$ cat config.mk
export PLATFORM = ihp-sg13g2
export DESIGN_NAME = answer_judge
export DESIGN_NICKNAME = d
export VERILOG_FILES = /design/src/rtl/answer_judge.sv
export SDC_FILE = /design/constraint.sdc
export NUM_CORES = 1
export LEC_CHECK = 0
export BUFFER_PORTS_ARGS = -buffer_cell sg13g2_buf_1
export CORE_MARGIN = 20
export CORE_UTILIZATION = 40
export DETAILED_ROUTE_END_ITERATION = 10
export PLACE_DENSITY_LB_ADDON = 0.15
export SYNTH_ARGS = -nofsm -noshare
export SYNTH_HDL_FRONTEND = slang
export SYNTH_SLANG_ARGS = --single-unit
$ cat constraint.sdc
create_clock -name CLK -period 3.9 [get_ports CLK]
set_clock_uncertainty 0.1 [all_clocks]
set_input_delay 0.195 -clock CLK [delete_from_list [all_inputs] [get_ports CLK]]
set_output_delay 0.195 -clock CLK [all_outputs]
set_load 0.05 [all_outputs]
$ cat src/rtl/answer_judge.sv
// ---------------------------------------------------------------------------
// answer_judge
//   Judges a quiz answer. The target is a 3-digit BCD number, and the answer
//   is three 2-digit BCD factors A, B and C. The block converts everything to
//   binary and forms A*B*C with a serial shift-add multiplier that handles one
//   multiplier bit per cycle. It then compares the product with the target
//   and reports OK or NG.
//   Latency is fixed at 3+2*FACT_W cycles from the accepting edge to VALID.
//
// Optional feature macro: JUDGE_PRIME_CHECK_EN
//   When it is defined, every nonzero raw factor must be prime. A factor that
//   is not prime forces NG, even when the product matches.
//
// Ports
//   CLK       in   clock; all state changes on the rising edge
//   RST       in   asynchronous reset, active high
//   START     in   1-cycle judge request; accepted only when idle and not VALID
//   QUESTION  in   [11:0]  BCD target {hundreds,tens,units}
//   ANSWER    in   [23:0]  BCD {A_t,A_u,B_t,B_u,C_t,C_u}
//   BUSY      out  high from the cycle after acceptance through the VALID cycle
//   VALID     out  1-cycle pulse; the held outputs below update in this cycle
//   OK / NG   out  held verdict; the two are never high together
//   BCD_ERR   out  held; some nibble of the judged request was > 9
//   PRODUCT   out  [PROD_W-1:0] held A*B*C, with zero factors mapped to 1
// ---------------------------------------------------------------------------
module answer_judge #(
   parameter int FACT_W = 7,
   parameter int PROD_W = 21
) (
   input  logic              CLK,
   input  logic              RST,
   input  logic              START,
   input  logic [11:0]       QUESTION,
   input  logic [23:0]       ANSWER,
   output logic              BUSY,
   output logic              VALID,
   output logic              OK,
   output logic              NG,
   output logic              BCD_ERR,
   output logic [PROD_W-1:0] PRODUCT
);

   localparam int CNT_W = (FACT_W > 1) ? $clog2(FACT_W) : 1;

   typedef enum logic [2:0] {S_IDLE, S_LOAD, S_MUL1, S_MUL2, S_CMP} state_t;

   // Two-digit BCD to binary. An out-of-range nibble still yields some value.
   // That value only reaches PRODUCT, because such a request is forced to NG.
   function automatic logic [FACT_W-1:0] bcd2bin(input logic [7:0] d);
      logic [7:0] v;
      v = (8'(d[7:4]) * 8'd10) + 8'(d[3:0]);
      return FACT_W'(v);
   endfunction

   state_t              r_state, w_state_nxt;
   logic [11:0]         r_q_bcd;
   logic [23:0]         r_ans_bcd;
   logic [11:0]         r_q_bin;
   logic [FACT_W-1:0]   r_c;
   logic                r_err;
   logic                r_all_zero;
   logic [PROD_W-1:0]   r_acc;
   logic [PROD_W-1:0]   r_mcand;
   logic [FACT_W-1:0]   r_mplier;
   logic [CNT_W-1:0]    r_cnt;
   logic                r_valid, r_ok, r_ng, r_bcd_err;
   logic [PROD_W-1:0]   r_product;

   logic                w_accept, w_last, w_nib_err, w_prime_fail, w_ok;
   logic [FACT_W-1:0]   w_a_raw, w_b_raw, w_c_raw;
   logic [11:0]         w_q_bin;
   logic [PROD_W-1:0]   w_acc_nxt;

   // Conversion of the latched request. It is used only in LOAD.
   assign w_a_raw = bcd2bin(r_ans_bcd[23:16]);
   assign w_b_raw = bcd2bin(r_ans_bcd[15:8]);
   assign w_c_raw = bcd2bin(r_ans_bcd[7:0]);
   assign w_q_bin = (12'(r_q_bcd[11:8]) * 12'd100) + (12'(r_q_bcd[7:4]) * 12'd10)
                  + 12'(r_q_bcd[3:0]);

   always_comb begin
      w_nib_err = 1'b0;
      for (int i = 0; i < 6; i++)
         if (r_ans_bcd[i*4 +: 4] > 4'd9) w_nib_err = 1'b1;
      for (int i = 0; i < 3; i++)
         if (r_q_bcd[i*4 +: 4] > 4'd9) w_nib_err = 1'b1;
   end

   // One shift-add step. Both multiply phases share it.
   assign w_acc_nxt = r_mplier[0] ? (r_acc + r_mcand) : r_acc;
   assign w_last    = (r_cnt == CNT_W'(FACT_W - 1));

`ifdef JUDGE_PRIME_CHECK_EN
   logic r_prime_bad;

   function automatic logic is_prime(input logic [FACT_W-1:0] v);
      case (7'(v))
         7'd2,  7'd3,  7'd5,  7'd7,  7'd11, 7'd13, 7'd17, 7'd19, 7'd23,
         7'd29, 7'd31, 7'd37, 7'd41, 7'd43, 7'd47, 7'd53, 7'd59, 7'd61,
         7'd67, 7'd71, 7'd73, 7'd79, 7'd83, 7'd89, 7'd97: return 1'b1;
         default: return 1'b0;
      endcase
   endfunction

   always_ff @(posedge CLK or posedge RST) begin
      if (RST)
         r_prime_bad <= 1'b0;
      else if (r_state == S_LOAD)
         r_prime_bad <= ((w_a_raw != '0) && !is_prime(w_a_raw))
                     || ((w_b_raw != '0) && !is_prime(w_b_raw))
                     || ((w_c_raw != '0) && !is_prime(w_c_raw));
   end

   assign w_prime_fail = r_prime_bad;
`else
   assign w_prime_fail = 1'b0;
`endif

   // The verdict is formed in CMP and registered on the edge that raises VALID.
   assign w_ok = (r_acc == PROD_W'(r_q_bin)) && !r_err && !r_all_zero
              && (r_q_bin != 12'd0) && !w_prime_fail;

   // ---- FSM: state register ----
   always_ff @(posedge CLK or posedge RST) begin
      if (RST) r_state <= S_IDLE;
      else     r_state <= w_state_nxt;
   end

   // ---- FSM: next state ----
   always_comb begin
      w_state_nxt = r_state;
      case (r_state)
         S_IDLE:  if (w_accept) w_state_nxt = S_LOAD;
         S_LOAD:  w_state_nxt = S_MUL1;
         S_MUL1:  if (w_last) w_state_nxt = S_MUL2;
         S_MUL2:  if (w_last) w_state_nxt = S_CMP;
         S_CMP:   w_state_nxt = S_IDLE;
         default: w_state_nxt = S_IDLE;
      endcase
   end

   // ---- FSM: outputs ----
   // The VALID cycle is spent in IDLE. r_valid blocks acceptance in that cycle
   // and keeps BUSY high through it.
   always_comb begin
      w_accept = (r_state == S_IDLE) && START && !r_valid;
      BUSY     = (r_state != S_IDLE) || r_valid;
      VALID    = r_valid;
      OK       = r_ok;
      NG       = r_ng;
      BCD_ERR  = r_bcd_err;
      PRODUCT  = r_product;
   end

   // ---- datapath ----
   always_ff @(posedge CLK or posedge RST) begin
      if (RST) begin
         r_q_bcd    <= '0;
         r_ans_bcd  <= '0;
         r_q_bin    <= '0;
         r_c        <= '0;
         r_err      <= 1'b0;
         r_all_zero <= 1'b0;
         r_acc      <= '0;
         r_mcand    <= '0;
         r_mplier   <= '0;
         r_cnt      <= '0;
         r_valid    <= 1'b0;
         r_ok       <= 1'b0;
         r_ng       <= 1'b0;
         r_bcd_err  <= 1'b0;
         r_product  <= '0;
      end else begin
         r_valid <= 1'b0;
         case (r_state)
            S_IDLE: begin
               if (w_accept) begin
                  r_q_bcd   <= QUESTION;
                  r_ans_bcd <= ANSWER;
               end
            end
            S_LOAD: begin
               // An unused (zero) factor acts as 1 so that it drops out of the product.
               r_mcand    <= PROD_W'((w_a_raw == '0) ? FACT_W'(1) : w_a_raw);
               r_mplier   <= (w_b_raw == '0) ? FACT_W'(1) : w_b_raw;
               r_c        <= (w_c_raw == '0) ? FACT_W'(1) : w_c_raw;
               r_q_bin    <= w_q_bin;
               r_err      <= w_nib_err;
               r_all_zero <= (w_a_raw == '0) && (w_b_raw == '0) && (w_c_raw == '0);
               r_acc      <= '0;
               r_cnt      <= '0;
            end
            S_MUL1, S_MUL2: begin
               if (w_last) begin
                  r_cnt <= '0;
                  if (r_state == S_MUL1) begin
                     // A*B becomes the multiplicand of the second pass.
                     r_mcand  <= w_acc_nxt;
                     r_acc    <= '0;
                     r_mplier <= r_c;
                  end else begin
                     r_acc <= w_acc_nxt;
                  end
               end else begin
                  r_cnt    <= r_cnt + CNT_W'(1);
                  r_acc    <= w_acc_nxt;
                  r_mcand  <= r_mcand << 1;
                  r_mplier <= r_mplier >> 1;
               end
            end
            S_CMP: begin
               r_valid   <= 1'b1;
               r_product <= r_acc;
               r_ok      <= w_ok;
               r_ng      <= !w_ok;
               r_bcd_err <= r_err;
            end
            default: ;
         endcase
      end
   end

endmodule

==> flow_metrics.env, run 1 <==
export IMPL_n_fill_cell=2551
export IMPL_routed_wl_mm=35.4
export IMPL_peakVddDrop_mv=7.45
export IMPL_cts_root_buf="buf_8"
export IMPL_track_usage_pct=7.71
export IMPL_die_h_um=248
export IMPL_violations="max-fanout violations"
export IMPL_cp_end_kind="flop"
export IMPL_grt_overflow=0
export IMPL_antenna_left=0
export IMPL_r2r_cells=10
export IMPL_cts_sinks=136
export IMPL_nets=1337
export IMPL_postCtsResizedCells=0
export IMPL_seq_area_um2=6660
export IMPL_core_area_um2=42400
export IMPL_syn_num_nets=1206
export IMPL_critPathArrivalTime_ps=2570
export IMPL_post_route_period_util_pct=62.7
export IMPL_clk_pin_slew_ps=30
export IMPL_grt_start_max_net_pins=17
export IMPL_initial_utilization_pct=40.8
export IMPL_fp_dieW_um=248
export IMPL_place_inst=1211
export IMPL_status="complete, but fails checks"
export IMPL_ys_types=37
export IMPL_io_buffers=64
export IMPL_worst_path_max_delay_cell="a22oi_1"
export IMPL_post_route_min_period_ps=2450
export IMPL_worstSetupStartpoint="r_mcand[1]"
export IMPL_syn_to_final_growth_pct=11.6
export IMPL_syn_area_um2=17300
export IMPL_drc=0
export IMPL_synth_most_common_cell="dfrbpq_1"
export IMPL_row_count=54
export IMPL_multiInputGateArea_um2=9110
export IMPL_timing_fmax_mhz=409
export IMPL_required_ps=4030
export IMPL_grt_setup_unrepaired="no"
export IMPL_max_stage_delay_ps=300
export IMPL_num_antenna_cells=0
export IMPL_gp_congestion=0.500
export IMPL_yosysSeqAreaShare_pct=38.5
export IMPL_antenna_found_initial=0
export IMPL_ctsLongestPathBuffers=3
export IMPL_ios=65
export IMPL_relSlewSlack_pct=75.4
export IMPL_crit_path_cell_trace="a22oi_1 > or4_1 > a22oi_1 > or4_1 > nand4_1 > nand4_1 > nand4_1 > mux2_2 > mux2_1 > o21ai_1"
export IMPL_post_cts_setup_buffers=0
export IMPL_drive_gt1_share_pct=4.98
export IMPL_numCtsBuffers=49
export IMPL_crit_buf_inv=0
export IMPL_reg2reg_from="r_mcand[1]"
export IMPL_syn_area_per_cell_um2=14.8
export IMPL_wire_per_inst_um=27.2
export IMPL_crit_family="simple AND/OR/NAND/NOR gates"
export IMPL_synth_area_leader_cell="dfrbpq_1"
export IMPL_drv_fanout=1
export IMPL_viasPerCell=6.41
export IMPL_n_tap_cell=0
export IMPL_drt_iter0_drc=391
export IMPL_fin_tns_setup_ps=0
export IMPL_vias=8365
export IMPL_crit_cells=10
export IMPL_startpoint_type="flop"
export IMPL_first_pass_iters=5
export IMPL_die_area_um2=61500
export IMPL_ys_flop_type="dfrbpq_1"
export IMPL_synth_top_cell_area_share_pct=38.5
export IMPL_grt_pass1_wl_mm=55.9
export IMPL_synth_area_leaders="dfrbpq_1 (38%), mux2_1 (7.2%), o21ai_1 (7.1%)"
export IMPL_final_cell_count_no_fill=1304
export IMPL_drv_slew=0
export IMPL_cts_hold_buf=36
export IMPL_drv_cap=0
export IMPL_p_leak_nw=1550
export IMPL_hpwlAfterDp_mm=27.0
export IMPL_crit_top_cell="nand4_1"
export IMPL_hold_violations=0
export IMPL_utilization_pct=45.6
export IMPL_synthCells=1167
export IMPL_yosys_register_bits=136
export IMPL_cts_max_level=5
export IMPL_crit_type="reg2reg"
export IMPL_worstSkewPairLatency_ps=380
export IMPL_ys_top_cells_by_count="dfrbpq_1 (136), o21ai_1 (135), nand2_1 (126)"
export IMPL_tritoncts="built"
export IMPL_grt_pass1_vias=8434
export IMPL_hold_path_class="in2async"
export IMPL_tightest_slew_ps=617
export IMPL_powerDensity_nw_per_um2=443
export IMPL_path_max_fanout=8
export IMPL_ys_warn_count=1
export IMPL_finalSetupViolCount=0
[cell usage in the layout (no fill, tap or decap), drive strengths merged]
master / count
buf: 213
dfrbpq: 136
o21ai: 135
nand2: 127
nor2: 90
mux2: 73
a21oi: 62
xnor2: 61
inv: 49
nand3: 45
dlygate4sd3: 36
and2: 35
a21o: 29
nor3: 29
nand2b: 28
a22oi: 24
nand4: 23
nor4: 21
xor2: 20
or2: 15
a221oi: 15
nor2b: 9
nand3b: 9
or4: 6
and3: 6
or3: 5
and4: 3
[worst reg2reg max path: stages, from the launching register on]
cell	delay, ps
dfrbpq_1	260
a22oi_1	180
or4_1	230
a22oi_1	300
or4_1	200
nand4_1	240
nand4_1	110
nand4_1	210
mux2_2	210
mux2_1	160
o21ai_1	100
[power by group]
part	switching, W	internal [W]
Combinational	0.00216	0.00149
Clock	0.000523	0.00122
Sequential	0.000437	0.00274
[cells by family (layout without fill, tap and decap cells)]
family	Yosys count	in the layout	synth area share [%]
AO/OA/AOI/OAI	265	265	15.2
multiplexers	73	73	7.69
XOR/XNOR	81	81	6.79
AND/OR/NAND/NOR	451	451	22.9
flip-flops	136	136	38.5
buffers and inverters	161	298	8.92
[worst paths after layout]
| path | end | slack, ps |
|---|---|---|
| setup / recovery | r_mcand[19] | 1450 |
| hold / removal | r_all_zero | 100 |
| setup reg to reg | r_mcand[19] | 1450 |
| hold reg to reg | BCD_ERR | 180 |
| max in group asynchronous | r_mcand[16] | 2620 |
| min in group CLK | r_q_bcd[10] | 180 |
[state kept, by name, indices dropped and copies added, names as in the netlist]
register    flops
r_acc          21
r_ans_bcd      24
OK              1
r_all_zero      1
NG              1
BCD_ERR         1
r_mcand        21
r_err           1
r_state         3
r_mplier        7
VALID           1
r_q_bcd        12
PRODUCT        21
r_c             7
r_q_bin        11
r_cnt           3
[routing by layer]
layer   up-vias  wire [um]  global-route usage, %  share of wire (%)
Metal1     4381          -                      -                  -
Metal2     3827      18000                   18.3                 51
Metal3      155      16600                   13.0                 47
Metal4        2        815                 0.0710                2.3
Metal5        -          4                      0              0.011
[area by class of cell]
type / count / share of cell area, %
Clock buffer: 49 / 7.78
Clock inverter: 8 / 0.225
Inverter: 41 / 1.18
Multi-Input combinational cell: 870 / 47.1
Sequential cell: 136 / 34.5
Timing Repair Buffer: 200 / 9.20
[per-stage QoR]
stage	total power [W]	instance area [um2]	hold WS (ps)	worst slack (ps)
finish	0.00857	19300	98.7	1450
global route	0.00918	19300	106	1230
CTS	0.00861	19300	89.6	1470
detailed placement	0.00682	17200	176	1540
global placement	0.00680	17200	173	1550
floorplan	0.00618	17300	162	1070
No activity file was read; power rests on OpenSTA's default activity.
==> inputs of run 2 (changes only) <==
==> constraint.sdc (replaced) <==
create_clock -name CLK -period 2.45 [get_ports CLK]
set_clock_uncertainty 0.1 [all_clocks]
set_input_delay 0.1225 -clock CLK [delete_from_list [all_inputs] [get_ports CLK]]
set_output_delay 0.1225 -clock CLK [all_outputs]
set_load 0.05 [all_outputs]
==> run 2 against run 1 <==
Compared with the run above:
- the flow still finishes with violations (max-fanout violations)
- core utilization grew 0.15 points
- clock power grew 58%
- sequential power grew 61%
- critical path depth is the same
- flip-flop and latch count is the same
- critical endpoint unchanged
==> flow_metrics.env, run 2 (synthesis gave the netlist of run 1 again) <==
export IMPL_tightest_slew_ps=379
export IMPL_antenna_found_initial=0
export IMPL_gp_congestion=0.494
export IMPL_tritoncts="built"
export IMPL_grt_pass1_wl_mm=56.6
export IMPL_largest_register="r_ans_bcd"
export IMPL_clk_pin_slew_ps=30
export IMPL_worstSkewPairLatency_ps=370
export IMPL_syn_to_final_growth_pct=12.0
export IMPL_crit_family="compound AO/OA/AOI/OAI gates"
export IMPL_vias=8362
export IMPL_drt_iter0_drc=361
export IMPL_fp_dieW_um=248
export IMPL_crit_type="reg2reg"
export IMPL_drive_gt1_share_pct=5.11
export IMPL_finalSetupViolCount=0
export IMPL_grt_pass1_vias=8524
export IMPL_startpoint_type="flop"
export IMPL_drv_slew=0
export IMPL_io_buffers=64
export IMPL_largest_reg_flops=24
export IMPL_initial_utilization_pct=40.8
export IMPL_r2r_cells=10
export IMPL_powerDensity_nw_per_um2=706
export IMPL_nets=1345
export IMPL_hpwlAfterDp_mm=27.6
export IMPL_worst_path_max_delay_cell="dfrbpq_1"
export IMPL_n_fill_cell=2581
export IMPL_row_count=54
export IMPL_cp_end_kind="flop"
export IMPL_crit_buf_inv=0
export IMPL_path_max_fanout=7
export IMPL_max_stage_delay_ps=290
export IMPL_viasPerCell=6.37
export IMPL_die_h_um=248
export IMPL_critPathArrivalTime_ps=2410
export IMPL_utilization_pct=45.7
export IMPL_postCtsResizedCells=0
export IMPL_mostFrequentLayoutCells="buf_1 (171), dfrbpq_1 (136), o21ai_1 (135)"
export IMPL_peakVddDrop_mv=13.3
export IMPL_reg2reg_to="r_mcand[19]"
export IMPL_reg2reg_from="r_acc[9]"
export IMPL_post_route_period_util_pct=92.4
export IMPL_ctsLongestPathBuffers=3
export IMPL_relSlewSlack_pct=84.9
export IMPL_layout_commonest_cell="buf_1"
export IMPL_crit_top_cell="nand4_1"
export IMPL_wire_per_inst_um=27.5
export IMPL_regToRegSetupSlack_ps=190
export IMPL_fin_tns_setup_ps=0
export IMPL_antenna_left=0
export IMPL_core_area_um2=42400
export IMPL_grt_setup_unrepaired="no"
export IMPL_required_ps=2590
export IMPL_n_tap_cell=0
export IMPL_violations="max-fanout violations"
export IMPL_drv_fanout=1
export IMPL_cts_sinks=136
export IMPL_hp_start="START"
export IMPL_die_area_um2=61500
export IMPL_ios=65
export IMPL_crit_path_cell_trace="a22oi_1 > o21ai_1 > a21oi_1 > a22oi_1 > nand4_1 > nand4_1 > nand4_1 > mux2_2 > mux2_1 > o21ai_1"
export IMPL_cts_root_buf="buf_8"
export IMPL_cts_max_level=5
export IMPL_grt_overflow=0
export IMPL_drc=0
export IMPL_hold_violations=0
export IMPL_grt_start_max_net_pins=17
export IMPL_hold_path_class="in2reg"
export IMPL_status="complete, but fails checks"
export IMPL_worstHoldEndpoint="r_state[0]"
export IMPL_timing_fmax_mhz=442
export IMPL_holdPathStages=4
export IMPL_place_inst=1219
export IMPL_track_usage_pct=7.82
export IMPL_drv_cap=0
export IMPL_num_antenna_cells=0
export IMPL_first_pass_iters=4
export IMPL_routed_wl_mm=36.1
export IMPL_post_route_min_period_ps=2260
export IMPL_final_cell_count_no_fill=1312
export IMPL_numCtsBuffers=49
export IMPL_p_leak_nw=1550
run 2: final cells by class:
type,instances,area (um2),area share [%]
clock buffers,49,1500,7.76
clock inverters,8,43.5,0.225
inverters,41,230,1.19
multi-input cells,870,9110,47.0
flip-flops and latches,136,6660,34.4
repair buffers,208,1840,9.48
run 2: worst max path at each step:
stage,end,slack (ps),cells after the start,startpoint
2_1_floorplan,r_mcand[19],470,13,r_mcand[1]
3_3_place_gp,r_mcand[19],290,10,r_acc[7]
3_5_place_dp,r_mcand[19],250,10,r_mcand[1]
4_1_cts,r_mcand[19],240,10,r_mcand[1]
5_1_grt,r_mcand[19],20,10,r_acc[7]
6_report,r_mcand[19],190,10,r_acc[9]
run 2: worst register-to-register path, stage delays in order (launching register included):
cell and delay [ps]:
dfrbpq_1 290, a22oi_1 110, o21ai_1 270, a21oi_1 130
a22oi_1 150, nand4_1 270, nand4_1 110, nand4_1 240
mux2_2 210, mux2_1 160, o21ai_1 90
run 2: report_power, final:
group	internal, W	switching (W)
registers	0.00435	0.000734
clock network	0.00194	0.000830
logic	0.00239	0.00344
run 2: layer usage:
layer   vias to the layer above  wire length, um  track usage (%)
Metal2                     3832            18200             18.6
Metal1                     4392                -                -
Metal5                        -                0                0
Metal4                        0              805           0.0497
Metal3                      138            17100             13.2
run 2: repair_timing:
| item | CTS | global route |
|---|---|---|
| setup buffers | 0 | 0 |
| endpoints found under the setup margin | 0 | 0 |
| hold buffers | 36 | 0 |
| endpoints found under the hold margin | 36 | 0 |
run 2: metrics by stage:
step | total power [W] | hold WS (ps) | instance area, um2 | setup slack (ps)
3_3_place_gp | 0.0108 | 172 | 17300 | 291
3_5_place_dp | 0.0109 | 177 | 17300 | 250
4_1_cts | 0.0137 | 46.4 | 19400 | 236
2_1_floorplan | 0.00983 | 154 | 17300 | 470
6_report | 0.0137 | 53.0 | 19400 | 185
5_1_grt | 0.0146 | 59.8 | 19400 | 21.5
==> inputs of run 3 (changes only) <==
--- a/config.mk
+++ b/config.mk
@@ -6,9 +6,12 @@
 export NUM_CORES = 1
 export LEC_CHECK = 0
 export BUFFER_PORTS_ARGS = -buffer_cell sg13g2_buf_1
+export CAP_MARGIN = 20
 export CORE_MARGIN = 20
 export CORE_UTILIZATION = 40
+export CTS_CLUSTER_SIZE = 7
 export DETAILED_ROUTE_END_ITERATION = 10
+export HOLD_SLACK_MARGIN = 0.15
 export PLACE_DENSITY_LB_ADDON = 0.15
 export SYNTH_ARGS = -nofsm -noshare
 export SYNTH_HDL_FRONTEND = slang
==> run 3 against run 2 <==
Compared with the run above:
- the flow still finishes with violations (max-fanout violations)
- clock power hardly changed
- core utilization rose by 0.23 points
- first-iteration DRC count is 1.7% lower
- wire length up 0.18%
- clock-buffer cell count is the same
- hold slack better by 130 ps
- sequential power barely moved
- worst setup slack gained 13 ps
- maximum frequency up 0.56%
- via count rose by 0.94%
- register-to-register slack about the same
- sequential share of layout area down 0.17 points
- highest routed layer is now Metal5
==> flow_metrics.env, run 3 (synthesis gave the netlist of run 1 again) <==
export IMPL_reg2reg_from="r_acc[9]"
export IMPL_drv_slew=0
export IMPL_switchingPower_w=0.00501
export IMPL_first_pass_iters=4
export IMPL_track_usage_pct=7.83
export IMPL_violations="max-fanout violations"
export IMPL_reg2reg_to="r_mcand[19]"
export IMPL_die_h_um=248
export IMPL_grt_setup_unrepaired="no"
export IMPL_largest_register="r_ans_bcd"
export IMPL_path_max_fanout=7
export IMPL_mostFrequentLayoutCells="buf_1 (171), dfrbpq_1 (136), o21ai_1 (135)"
export IMPL_drv_fanout=1
export IMPL_p_total_w=0.0137
export IMPL_nets=1351
export IMPL_post_route_min_period_ps=2250
export IMPL_regToRegSetupSlack_ps=200
export IMPL_switching_share_pct=36.5
export IMPL_cts_max_level=5
export IMPL_drc=0
export IMPL_peakVddDrop_mv=13.2
export IMPL_final_cell_count_no_fill=1318
export IMPL_critPathArrivalTime_ps=2390
export IMPL_tightest_slew_ps=370
export IMPL_post_route_period_util_pct=91.9
export IMPL_powerDensity_nw_per_um2=705
export IMPL_largest_reg_flops=24
export IMPL_grt_overflow=0
export IMPL_cp_endpoint="r_mcand[19]"
export IMPL_fin_tns_setup_ps=0
export IMPL_antenna_found_initial=0
export IMPL_wire_per_inst_um=27.4
export IMPL_layout_commonest_cell="buf_1"
export IMPL_p_leak_nw=1540
export IMPL_grt_pass1_vias=8550
export IMPL_drt_iter0_drc=355
export IMPL_numCtsBuffers=49
export IMPL_antenna_left=0
export IMPL_required_ps=2590
export IMPL_pwr_share_comb_pct=42.8
export IMPL_finalSetupViolCount=0
export IMPL_place_inst=1219
export IMPL_crit_path_cell_trace="a22oi_1 > o21ai_1 > a21oi_1 > a22oi_1 > nand4_1 > nand4_1 > nand4_1 > mux2_2 > mux2_1 > o21ai_1"
export IMPL_startpoint_type="flop"
export IMPL_clkPwrFrac_pct=20.2
export IMPL_fp_dieW_um=248
export IMPL_timing_fmax_mhz=444
export IMPL_row_count=54
export IMPL_syn_to_final_growth_pct=12.5
export IMPL_worstSkewPairLatency_ps=370
export IMPL_drive_gt1_share_pct=5.08
export IMPL_seqPwrFrac_pct=37.0
export IMPL_crit_buf_inv=0
export IMPL_cp_end_kind="flop"
export IMPL_hold_path_class="reg2reg"
export IMPL_viasPerCell=6.40
export IMPL_routed_wl_mm=36.2
export IMPL_relSlewSlack_pct=85.3
export IMPL_die_area_um2=61500
export IMPL_gp_congestion=0.494
export IMPL_grt_pass1_wl_mm=56.7
export IMPL_r2r_cells=10
export IMPL_clk_pin_slew_ps=30
export IMPL_crit_cells=10
export IMPL_cts_sinks=136
export IMPL_core_area_um2=42400
export IMPL_grt_start_max_net_pins=17
export IMPL_status="complete, but fails checks"
export IMPL_vias=8441
export IMPL_num_antenna_cells=0
export IMPL_worst_path_max_delay_cell="dfrbpq_1"
export IMPL_cts_root_buf="buf_8"
export IMPL_tritoncts="built"
export IMPL_utilization_pct=45.9
export IMPL_hold_violations=0
export IMPL_n_tap_cell=0
export IMPL_ios=65
export IMPL_internal_power_w=0.00873
export IMPL_crit_family="compound AO/OA/AOI/OAI gates"
export IMPL_ctsLongestPathBuffers=3
export IMPL_max_stage_delay_ps=290
export IMPL_io_buffers=64
export IMPL_worstSetupStartpoint="r_acc[9]"
export IMPL_initial_utilization_pct=40.8
export IMPL_hpwlAfterDp_mm=27.6
export IMPL_crit_type="reg2reg"
export IMPL_crit_top_cell="nand4_1"
export IMPL_drv_cap=0
## run 3: cell count changes in the layout (fill, tap and decap cells not counted)
cell	previous run	this run
dlygate4sd3_1	36	42
## run 3: area by class of cell
class | instances | area [um2]
clock buffers | 49 | 1500
clock inverters | 8 | 43.5
fillers | 2576 | 22900
inverters | 41 | 230
multi-input cells | 870 | 9110
flip-flops and latches | 136 | 6660
repair buffers | 214 | 1940
## run 3: worst min-delay path, delay by kind of cell, from the launching register on
family	cells	cell delay, ps
AO/OA/AOI/OAI	1	40
flip-flops	1	170
AND/OR/NAND/NOR	1	40
## run 3: worst min path at each step
stage	start	end	slack, ps	cells after the start
floorplan	ANSWER[23]	r_ans_bcd[23]	150	1
global placement	r_mplier[5]	r_mplier[5]	170	2
detailed placement	PRODUCT[15]	PRODUCT[15]	180	2
CTS	ANSWER[20]	r_ans_bcd[20]	170	3
global route	ANSWER[16]	r_ans_bcd[16]	180	3
finish	PRODUCT[15]	PRODUCT[15]	180	2
## run 3: power groups by stage
| stage | logic [W] | clock network [W] | registers, W |
|---|---|---|---|
| 2_1_floorplan | 0.00503 | 0 | 0.00480 |
| 3_3_place_gp | 0.00572 | 0 | 0.00512 |
| 3_5_place_dp | 0.00577 | 0 | 0.00512 |
| 4_1_cts | 0.00587 | 0.00280 | 0.00510 |
| 5_1_grt | 0.00654 | 0.00291 | 0.00521 |
| 6_report | 0.00587 | 0.00277 | 0.00509 |
## run 3: metrics by stage
step	hold WS, ps	setup slack, ps	area, um2
after detailed placement	177	250	17300
after global placement	172	291	17300
after CTS	169	236	19500
after floorplan	154	470	17300
final	180	198	19500
after global routing	175	21.5	19500
## run 3: layer usage
| layer | vias to the layer above | routed length (um) | global-route usage [%] |
|---|---|---|---|
| Metal5 | - | 35 | 0 |
| Metal3 | 160 | 17000 | 13.2 |
| Metal2 | 3870 | 18300 | 18.6 |
| Metal4 | 6 | 831 | 0.0497 |
| Metal1 | 4405 | - | - |
## run 3: timing repair
action	in CTS	in global routing
hold endpoints to repair	44	0
setup buffers	0	0
gates resized for setup	0	0
hold buffers	42	0
